File: config.mk
export PLATFORM = ihp-sg13g2
export DESIGN_NAME = mem_port_arbiter_flat
export DESIGN_NICKNAME = d
export VERILOG_FILES = /design/src/rtl/mem_port_arbiter_if.sv /design/src/rtl/mem_port_arbiter.sv /design/src/flat_wrapper.sv
export SDC_FILE = /design/constraint.sdc
export NUM_CORES = 1
export LEC_CHECK = 0
export BUFFER_PORTS_ARGS = -buffer_cell sg13g2_buf_2
export CORE_UTILIZATION = 30
export CTS_CLUSTER_SIZE = 8
export DETAILED_ROUTE_END_ITERATION = 8
export PLACE_DENSITY = 0.8
export RECOVER_POWER = 100
export SETUP_SLACK_MARGIN = 0.4
export SLEW_MARGIN = 20
export SYNTH_ARGS = -nofsm -noshare
export SYNTH_HDL_FRONTEND = slang
export SYNTH_SLANG_ARGS = --single-unit
File: constraint.sdc
create_clock -name i_clk -period 1.1 [get_ports i_clk]
set_input_delay 0.11 -clock i_clk [delete_from_list [all_inputs] [get_ports i_clk]]
set_output_delay 0.11 -clock i_clk [all_outputs]
set_load 0.1 [all_outputs]
File: src/rtl/mem_port_arbiter_if.sv
// Bus bundle between the fetch/data requesters, the arbiter and the memory port.
// The slave modport is the arbiter's view; master is the surrounding environment.
interface mem_port_arbiter_if #(
  parameter int CPU_WIDTH      = 32,
  parameter int WORD_ADDR_BITS = 30
);
  logic                      ireq_valid;
  logic                      ireq_ready;
  logic [WORD_ADDR_BITS-1:0] ireq_addr;
  logic                      iresp_valid;
  logic [CPU_WIDTH-1:0]      iresp_data;

  logic                      dreq_valid;
  logic                      dreq_ready;
  logic [WORD_ADDR_BITS-1:0] dreq_addr;
  logic [CPU_WIDTH-1:0]      dreq_data;
  logic [3:0]                dreq_write;
  logic                      dresp_valid;
  logic [CPU_WIDTH-1:0]      dresp_data;

  logic                      mem_req_valid;
  logic                      mem_req_ready;
  logic [WORD_ADDR_BITS-1:0] mem_req_addr;
  logic [CPU_WIDTH-1:0]      mem_req_data;
  logic [3:0]                mem_req_write;
  logic                      mem_resp_valid;
  logic [CPU_WIDTH-1:0]      mem_resp_data;

  modport slave (
    input  ireq_valid, ireq_addr,
    input  dreq_valid, dreq_addr, dreq_data, dreq_write,
    input  mem_req_ready, mem_resp_valid, mem_resp_data,
    output ireq_ready, iresp_valid, iresp_data,
    output dreq_ready, dresp_valid, dresp_data,
    output mem_req_valid, mem_req_addr, mem_req_data, mem_req_write
  );

  modport master (
    output ireq_valid, ireq_addr,
    output dreq_valid, dreq_addr, dreq_data, dreq_write,
    output mem_req_ready, mem_resp_valid, mem_resp_data,
    input  ireq_ready, iresp_valid, iresp_data,
    input  dreq_ready, dresp_valid, dresp_data,
    input  mem_req_valid, mem_req_addr, mem_req_data, mem_req_write
  );
endinterface

File: src/rtl/mem_port_arbiter.sv
// Shares one memory port between the fetch and data requesters; an owner-tag FIFO
// steers each in-order read response back to the port that issued the read.
module mem_port_arbiter #(
  parameter int CPU_WIDTH       = 32,
  parameter int WORD_ADDR_BITS  = 30,
  parameter int MAX_OUTSTANDING = 4,
  parameter bit FIXED_PRIO      = 1'b0
) (
  input  logic                                i_clk,
  input  logic                                i_reset,
  mem_port_arbiter_if.slave                   bus,
  output logic [$clog2(MAX_OUTSTANDING):0]    o_outstanding,
  output logic                                o_err_resp
);
  localparam int PTR_W = $clog2(MAX_OUTSTANDING);
  localparam int CNT_W = PTR_W + 1;

  localparam logic [0:0] SEL_I = 1'b0;
  localparam logic [0:0] SEL_D = 1'b1;

  logic             r_lock;
  logic [0:0]       r_locked_sel;
  logic [0:0]       r_last_grant;
  logic [0:0]       r_tags [MAX_OUTSTANDING];
  logic [PTR_W-1:0] r_wr_ptr;
  logic [PTR_W-1:0] r_rd_ptr;
  logic [CNT_W-1:0] r_count;
  logic             r_err_resp;

  logic [0:0] w_sel;
  logic       w_win_valid;
  logic       w_win_read;
  logic       w_full;
  logic       w_req_valid;
  logic       w_hs;
  logic       w_push;
  logic       w_pop;
  logic       w_spurious;

  // NOTE: every always_comb output gets a default first so no path infers a latch.
  always_comb begin
    w_sel = SEL_I;
    if (r_lock)
      w_sel = r_locked_sel;
    else if (bus.ireq_valid && bus.dreq_valid)
      w_sel = (FIXED_PRIO || r_last_grant == SEL_I) ? SEL_D : SEL_I;
    else if (bus.dreq_valid)
      w_sel = SEL_D;
  end

  assign w_win_valid = (w_sel == SEL_D) ? bus.dreq_valid : bus.ireq_valid;
  assign w_win_read  = (w_sel == SEL_I) || (bus.dreq_write == 4'b0000);
  assign w_full      = (r_count == CNT_W'(MAX_OUTSTANDING));

  // Outputs are forced low while reset is asserted so nothing leaks mid-reset.
  assign w_req_valid = i_reset && w_win_valid && !(w_win_read && w_full);
  assign w_hs        = w_req_valid && bus.mem_req_ready;
  assign w_push      = w_hs && w_win_read;
  assign w_pop       = i_reset && bus.mem_resp_valid && (r_count != '0);
  assign w_spurious  = bus.mem_resp_valid && (r_count == '0);

  assign bus.mem_req_valid = w_req_valid;
  assign bus.mem_req_addr  = (w_sel == SEL_D) ? bus.dreq_addr : bus.ireq_addr;
  assign bus.mem_req_data  = (w_sel == SEL_D) ? bus.dreq_data : '0;
  assign bus.mem_req_write = (w_sel == SEL_D) ? bus.dreq_write : 4'b0000;
  assign bus.ireq_ready    = w_hs && (w_sel == SEL_I);
  assign bus.dreq_ready    = w_hs && (w_sel == SEL_D);

  assign bus.iresp_valid = w_pop && (r_tags[r_rd_ptr] == SEL_I);
  assign bus.dresp_valid = w_pop && (r_tags[r_rd_ptr] == SEL_D);
  assign bus.iresp_data  = bus.mem_resp_data;
  assign bus.dresp_data  = bus.mem_resp_data;

  assign o_outstanding = r_count;
  assign o_err_resp    = r_err_resp;

  always_ff @(posedge i_clk or negedge i_reset) begin
    if (!i_reset) begin
      r_lock       <= 1'b0;
      r_locked_sel <= SEL_I;
      r_last_grant <= SEL_I;
      r_wr_ptr     <= '0;
      r_rd_ptr     <= '0;
      r_count      <= '0;
      r_err_resp   <= 1'b0;
    end else begin
      if (w_hs) begin
        r_lock       <= 1'b0;
        r_last_grant <= w_sel;
      end else if (w_req_valid) begin
        r_lock       <= 1'b1;
        r_locked_sel <= w_sel;
      end
      if (w_push) r_wr_ptr <= r_wr_ptr + PTR_W'(1);
      if (w_pop)  r_rd_ptr <= r_rd_ptr + PTR_W'(1);
      case ({w_push, w_pop})
        2'b10:   r_count <= r_count + CNT_W'(1);
        2'b01:   r_count <= r_count - CNT_W'(1);
        default: r_count <= r_count;
      endcase
      if (w_spurious) r_err_resp <= 1'b1;
    end
  end

  // NOTE: tag storage is not reset; r_count gates every read, so stale entries are never seen.
  always_ff @(posedge i_clk) begin
    if (w_push) r_tags[r_wr_ptr] <= w_sel;
  end
endmodule
File: src/flat_wrapper.sv
// flat-port wrapper written by rule: the top's interface ports become plain ports
module mem_port_arbiter_flat 
#(
  parameter int CPU_WIDTH       = 32,
  parameter int WORD_ADDR_BITS  = 30,
  parameter int MAX_OUTSTANDING = 4,
  parameter bit FIXED_PRIO      = 1'b0
)
  (i_clk, i_reset, o_outstanding, o_err_resp, bus_ireq_valid, bus_ireq_addr, bus_dreq_valid, bus_dreq_addr, bus_dreq_data, bus_dreq_write, bus_mem_req_ready, bus_mem_resp_valid, bus_mem_resp_data, bus_ireq_ready, bus_iresp_valid, bus_iresp_data, bus_dreq_ready, bus_dresp_valid, bus_dresp_data, bus_mem_req_valid, bus_mem_req_addr, bus_mem_req_data, bus_mem_req_write);
  mem_port_arbiter_if #(.CPU_WIDTH(CPU_WIDTH), .WORD_ADDR_BITS(WORD_ADDR_BITS)) bus_i ();
  input  logic i_clk;
  input  logic i_reset;
  output logic [$clog2(MAX_OUTSTANDING):0] o_outstanding;
  output logic o_err_resp;
  input wire logic [$bits(bus_i.ireq_valid)-1:0] bus_ireq_valid;
  input wire logic [$bits(bus_i.ireq_addr)-1:0] bus_ireq_addr;
  input wire logic [$bits(bus_i.dreq_valid)-1:0] bus_dreq_valid;
  input wire logic [$bits(bus_i.dreq_addr)-1:0] bus_dreq_addr;
  input wire logic [$bits(bus_i.dreq_data)-1:0] bus_dreq_data;
  input wire logic [$bits(bus_i.dreq_write)-1:0] bus_dreq_write;
  input wire logic [$bits(bus_i.mem_req_ready)-1:0] bus_mem_req_ready;
  input wire logic [$bits(bus_i.mem_resp_valid)-1:0] bus_mem_resp_valid;
  input wire logic [$bits(bus_i.mem_resp_data)-1:0] bus_mem_resp_data;
  output wire logic [$bits(bus_i.ireq_ready)-1:0] bus_ireq_ready;
  output wire logic [$bits(bus_i.iresp_valid)-1:0] bus_iresp_valid;
  output wire logic [$bits(bus_i.iresp_data)-1:0] bus_iresp_data;
  output wire logic [$bits(bus_i.dreq_ready)-1:0] bus_dreq_ready;
  output wire logic [$bits(bus_i.dresp_valid)-1:0] bus_dresp_valid;
  output wire logic [$bits(bus_i.dresp_data)-1:0] bus_dresp_data;
  output wire logic [$bits(bus_i.mem_req_valid)-1:0] bus_mem_req_valid;
  output wire logic [$bits(bus_i.mem_req_addr)-1:0] bus_mem_req_addr;
  output wire logic [$bits(bus_i.mem_req_data)-1:0] bus_mem_req_data;
  output wire logic [$bits(bus_i.mem_req_write)-1:0] bus_mem_req_write;
  assign bus_i.ireq_valid = bus_ireq_valid;
  assign bus_i.ireq_addr = bus_ireq_addr;
  assign bus_i.dreq_valid = bus_dreq_valid;
  assign bus_i.dreq_addr = bus_dreq_addr;
  assign bus_i.dreq_data = bus_dreq_data;
  assign bus_i.dreq_write = bus_dreq_write;
  assign bus_i.mem_req_ready = bus_mem_req_ready;
  assign bus_i.mem_resp_valid = bus_mem_resp_valid;
  assign bus_i.mem_resp_data = bus_mem_resp_data;
  assign bus_ireq_ready = bus_i.ireq_ready;
  assign bus_iresp_valid = bus_i.iresp_valid;
  assign bus_iresp_data = bus_i.iresp_data;
  assign bus_dreq_ready = bus_i.dreq_ready;
  assign bus_dresp_valid = bus_i.dresp_valid;
  assign bus_dresp_data = bus_i.dresp_data;
  assign bus_mem_req_valid = bus_i.mem_req_valid;
  assign bus_mem_req_addr = bus_i.mem_req_addr;
  assign bus_mem_req_data = bus_i.mem_req_data;
  assign bus_mem_req_write = bus_i.mem_req_write;
  mem_port_arbiter #(.CPU_WIDTH(CPU_WIDTH), .WORD_ADDR_BITS(WORD_ADDR_BITS), .MAX_OUTSTANDING(MAX_OUTSTANDING), .FIXED_PRIO(FIXED_PRIO)) u_core (.i_clk(i_clk), .i_reset(i_reset), .bus(bus_i), .o_outstanding(o_outstanding), .o_err_resp(o_err_resp));
endmodule
==> flow_summary.json, run 1 <==
{
  "yosysUniqueCellTypes": 25,
  "ant_nets": 0,
  "synth_top_area_share_pct": 25.3,
  "placedCellCount": 367,
  "io_buffers": 176,
  "clockBufferDepth": 2,
  "setup_viol": 83,
  "setup_ws_ps": -287,
  "hold-worst-slack_ps": 134,
  "status": "finished, violations left",
  "die_h_um": 133,
  "grt_overflow": 0,
  "drc": 0,
  "crit_type": "reg2out",
  "start_kind": "register",
  "r2r_setup_slack_ps": -280,
  "final_core_util_pct": 86.9,
  "timing.rr.end": "u_core.r_locked_sel",
  "coreArea_um2": 9250,
  "wl_um": 16700,
  "drive_gt1_share_pct": 75.1,
  "syn_area_per_cell_um2": 12.9,
  "drv_fanout": 0,
  "cts_buffers": 5,
  "power.density_nw_per_um2": 1320,
  "clockRootBuffer": "buf_4",
  "dpl.hpwl_um": 12200,
  "ios": 273,
  "grt_pass1_vias": 2182,
  "finalClockSkew_ps": 4.06,
  "synth.yosys.seq_area_share_pct": 25.3,
  "cts.htree.levels": 2,
  "netlist.top_cell.by_area": "dfrbpq_1",
  "start_util_pct": 31.4,
  "area.sequential_um2": 740,
  "syn2layout_area_growth_pct": 177,
  "drt_iter0_drc": 294,
  "whs_path_depth": 2,
  "slew_headroom_pct": 83.2,
  "cts_tree": "built",
  "use_metal4_pct": 0.900,
  "synth-warning-count": 1,
  "path_clk_slew_ps": 40,
  "drv_cap": 0,
  "clock-sinks": 15,
  "num_rows": 25,
  "use_metal2_pct": 31.1,
  "crit_arrival_ps": 1280,
  "antenna_found_initial": 0,
  "end_kind": "output pin",
  "ir_drop_mv": 9.48,
  "busiest_layer": "Metal2",
  "grt_pass1_wl_um": 20000,
  "synth_area_um2": 2910,
  "final_area_um2": 8040,
  "synth.area.top_cells": "dfrbpq_1, mux2_1, buf_1",
  "num_vias": 2404,
  "track_usage_pct": 10.9,
  "viasPerCell": 5.94,
  "hp-class": "in2reg",
  "hp-start": "bus_mem_req_ready",
  "synth_cells": 226,
  "critPathMaxFanout": 4,
  "whs_endpoint": "u_core.r_lock",
  "place_area_um2": 7030,
  "ctsHoldBuffers": 0,
  "hold_viol": 0,
  "design.die.area_um2": 17800,
  "wl_per_cell_um": 41.3,
  "fin_crit_sh_pct": 126,
  "violations": "negative setup slack",
  "n_fill_cell": 218,
  "taps": 0,
  "grt_start_max_net_pins": 9,
  "worstSkewPairLatency_ps": 190,
  "rsz0062_at_grt": "yes",
  "die_x_um": 133,
  "critPathRequiredTime_ps": 990,
  "multi_input_area_um2": 1790,
  "ys_ff_latch": 15,
  "gp_congestion": 0.553,
  "p_leak_nw": 244,
  "ff2ff_path_depth": 10,
  "clock.fmax_mhz": 721,
  "diodes": 0,
  "grt_use_metal3_pct": 13.9,
  "tightest_slew_ps": 421,
  "min_period_ps": 1390,
  "nets": 538,
  "final_cells": 405,
  "dr.pass1.iters": 4,
  "r2r-start": "u_core.r_lock",
  "finalMaxSlewViolations": 0
}
-- per-layer routing --
layer,vias to the layer above,wire length [um],share of wire (%)
Metal1,1055,-,-
Metal2,1180,9280,55
Metal3,169,6190,37
Metal4,0,1270,7.6
Metal5,-,0,0
-- power by group --
part / switching, mW / internal [mW]
registers: 0.142 / 1.04
clock network: 0.162 / 0.190
logic: 4.31 / 4.72
-- layout make-up --
cell class	instances	area share (%)
timing repair buffer	242	66.7
sequential	15	9.21
tie	4	0.361
clock buffer	7	1.08
inverter	4	0.293
multi-input combinational	132	22.3
clock inverter	1	0.0677
-- synthesized netlist by cell type --
cell type,count
xor2_1,2
mux2_1,36
nand3_1,4
nand2_1,6
and2_1,42
nand4_1,6
nor2_1,6
mux4_1,1
buf_1,73
a21o_1,3
inv_1,4
xnor2_1,3
nor4_1,2
nor3_1,3
buf_2,1
or4_1,1
tiehi,1
nor2b_1,2
a221oi_1,1
a21oi_1,7
nand3b_1,1
and4_1,1
dfrbpq_1,15
nand2b_1,1
o21ai_1,4
-- critical path, cell delays in order, from the launching register on --
cell,delay [ps]
dfrbpq_2,210
nor2b_2,100
buf_2,120
a21oi_2,70
o21ai_1,150
nand3_1,120
buf_4,100
nor2_2,90
buf_16,110
-- stage by stage --
stage                     TNS (ps)  power, mW  setup WS [ps]
final                       -16040       10.6           -287
after global routing        -21280       10.8           -381
after CTS                   -11410       9.97           -207
after detailed placement     -6190       8.77           -165
after global placement        -399       8.58          -30.9
after floorplan               -405       5.91           -173
-- state kept, by name (all words and copies together) (netlist names) --
signal,cells
u_core.r_tags,4
u_core.o_outstanding,3
u_core.r_rd_ptr,2
u_core.r_wr_ptr,2
u_core.o_err_resp,1
u_core.r_last_grant,1
u_core.r_lock,1
u_core.r_locked_sel,1
-- repair_timing --
item                                   CTS  global route
pin swaps                               14            12
setup endpoints to repair               90            88
endpoints found under the hold margin    0             0
resized for setup                       59            29
setup buffers                           16            14
-- worst max path at each step --
| stage | endpoint | cells after the start | start |
|---|---|---|---|
| 2_1_floorplan | bus_dreq_ready | 5 | u_core.o_outstanding[0] |
| 3_3_place_gp | bus_mem_req_addr[22] | 7 | bus_dreq_valid |
| 3_5_place_dp | bus_dreq_ready | 8 | bus_dreq_valid |
| 4_1_cts | bus_mem_req_addr[10] | 6 | u_core.r_lock |
| 5_1_grt | bus_ireq_ready | 8 | u_core.r_lock |
| 6_report | bus_dreq_ready | 8 | u_core.r_lock |
-- kinds of logic (layout without fill, tap and decap cells) --
family / count (synthesis) / count (layout) / synth area share, %
AO/OA/AOI/OAI: 15 / 15 / 5.24
XOR/XNOR: 5 / 5 / 2.50
buffers and inverters: 78 / 254 / 19.3
flip-flops: 15 / 15 / 25.3
multiplexers: 37 / 37 / 23.8
other: 1 / 4 / 0.250
AND/OR/NAND/NOR: 75 / 75 / 23.7
-- placed cells by master, fill, tap and decap left out, types with 4 or more instances in the layout --
master and count:
mux2_1 6, dfrbpq_1 12, nand3_1 4, buf_16 83, a21oi_2 5, buf_2 114
buf_8 14, nor2_2 4, buf_1 32, and2_2 38, o21ai_1 4, inv_1 4
and2_1 4, tiehi 4, buf_4 6, nand4_1 6, mux2_2 30
Power figures use the tool's default switching activity.
==> inputs of run 2 (changes only) <==
--- a/config.mk
+++ b/config.mk
@@ -6,10 +6,10 @@
 export NUM_CORES = 1
 export LEC_CHECK = 0
 export BUFFER_PORTS_ARGS = -buffer_cell sg13g2_buf_2
-export CORE_UTILIZATION = 30
+export CORE_UTILIZATION = 35
 export CTS_CLUSTER_SIZE = 8
 export DETAILED_ROUTE_END_ITERATION = 8
-export PLACE_DENSITY = 0.8
+export PLACE_DENSITY = 0.88
 export RECOVER_POWER = 100
 export SETUP_SLACK_MARGIN = 0.4
 export SLEW_MARGIN = 20
==> constraint.sdc (replaced) <==
create_clock -name i_clk -period 1.7 [get_ports i_clk]
set_input_delay 0.17 -clock i_clk [delete_from_list [all_inputs] [get_ports i_clk]]
set_output_delay 0.17 -clock i_clk [all_outputs]
set_load 0.1 [all_outputs]
==> flow_summary.json, run 2 (synthesis gave the netlist of run 1 again) <==
{
  "ant_nets": 0,
  "num_vias": 2176,
  "layout.cells.most_common": "buf_2",
  "die_x_um": 126,
  "p_leak_nw": 222,
  "finalMaxSlewViolations": 0,
  "num_rows": 23,
  "start_util_pct": 36.9,
  "grt_pass1_vias": 2152,
  "n_fill_cell": 347,
  "dpl.hpwl_um": 10600,
  "drv_cap": 0,
  "end_kind": "register",
  "hold_viol": 0,
  "coreArea_um2": 7890,
  "grt_start_max_net_pins": 9,
  "critPathMaxFanout": 6,
  "drc": 0,
  "ctsHoldBuffers": 0,
  "hp-class": "in2reg",
  "ir_drop_mv": 7.75,
  "setup_viol": 0,
  "wl_um": 14300,
  "diodes": 0,
  "nets": 502,
  "gp_congestion": 0.542,
  "viasPerCell": 5.90,
  "tightest_slew_ps": 437,
  "die_h_um": 126,
  "grt_pass1_wl_um": 18500,
  "slew_headroom_pct": 82.6,
  "hold-worst-slack_ps": 188,
  "drive_gt1_share_pct": 60.4,
  "rsz0062_at_grt": "yes",
  "clock.fmax_mhz": 683,
  "io_buffers": 176,
  "finalClockSkew_ps": 7.73,
  "top_register": "u_core.r_tags",
  "largest_register_ffs": 4,
  "clockBufferDepth": 2,
  "min_period_ps": 1460,
  "cts.htree.levels": 2,
  "drv_fanout": 0,
  "grt_overflow": 0,
  "ios": 273,
  "power.density_nw_per_um2": 899,
  "dr.pass1.iters": 4,
  "design.die.area_um2": 15900,
  "wl_per_cell_um": 38.8,
  "antenna_found_initial": 0,
  "worstSkewPairLatency_ps": 180,
  "path_clk_slew_ps": 40,
  "clockRootBuffer": "buf_4",
  "start_kind": "register",
  "track_usage_pct": 11.1,
  "crit_type": "reg2reg",
  "cts_buffers": 5,
  "critPathRequiredTime_ps": 1760,
  "layout_common_cells": "buf_2, buf_8, and2_1",
  "drt_iter0_drc": 221,
  "taps": 0,
  "syn2layout_area_growth_pct": 91.9,
  "fin_crit_sh_pct": 86.2,
  "crit_arrival_ps": 1530,
  "status": "complete, no violations",
  "clock-sinks": 15,
  "cts_tree": "built",
  "fin_tns_setup_ps": 0
}
run 2: cell types whose count changed in the layout (fill, tap and decap cells not counted), moves of 3 or more:
cell     previous run  this run
and2_1              4        39
a21oi_2             5         2
buf_2             114       107
buf_1              32        35
buf_16             83        12
and2_2             38         3
buf_8              14        50
a21oi_1             2         5
run 2: cell type report:
cell class                 count  area [um^2]  share of cell area, %
timing repair buffer         206         2990                   53.6
multi-input combinational    132         1700                   30.5
sequential                    15          742                   13.3
clock buffer                   7         87.1                   1.56
tie                            4         29.0                  0.520
inverter                       4         21.8                  0.390
clock inverter                 1         5.44                 0.0976
run 2: worst paths after layout:
kind / start / to / slack (ps) / depth (start not counted)
min in group asynchronous: i_reset / u_core.r_locked_sel / 300 / 1
worst min-delay path: bus_mem_req_ready / u_core.r_lock / 190 / 2
worst min register to register: u_core.o_err_resp / u_core.o_err_resp / 290 / 1
worst max-delay path: u_core.r_lock / u_core.r_tags[2] / 240 / 7
max in group asynchronous: i_reset / u_core.r_rd_ptr[1] / 1100 / 2
worst max register to register: u_core.r_lock / u_core.r_tags[2] / 240 / 7
run 2: power breakdown:
group / internal [mW] / switching (mW)
clock: 0.123 / 0.0914
combinational: 1.62 / 2.42
sequential: 0.676 / 0.0801
total: 2.42 / 2.60
run 2: timing repair:
action,in CTS,in global routing
setup endpoints to repair,69,68
setup buffers,5,8
hold endpoints to repair,0,0
resized for setup,104,40
pin swaps,3,8
run 2: worst max-delay path, cell delays in order, from the launching register on:
cell	delay [ps]
dfrbpq_2	200
and2_2	100
a21o_2	160
a221oi_1	160
buf_1	170
dlygate4sd2_1	250
nand4_1	140
mux2_1	150
run 2: routing by layer:
layer | track usage [%] | vias up | routed length [um]
Metal5 | 0 | - | 0
Metal4 | 1.35 | 0 | 915
Metal2 | 31.1 | 1078 | 8290
Metal1 | - | 984 | -
Metal3 | 14.3 | 114 | 5110
run 2: metrics by stage:
step | setup slack, ps | util, % | std cells | instance area [um^2] | total power, mW
finish | 235 | 70.7 | 369 | 5580 | 5.02
global route | 161 | 70.7 | 369 | 5580 | 5.17
CTS | 369 | 66.9 | 361 | 5280 | 4.73
detailed placement | 239 | 56.9 | 348 | 4490 | 4.00
global placement | 300 | 56.9 | 348 | 4490 | 3.95
floorplan | 366 | - | 229 | 3000 | 3.43
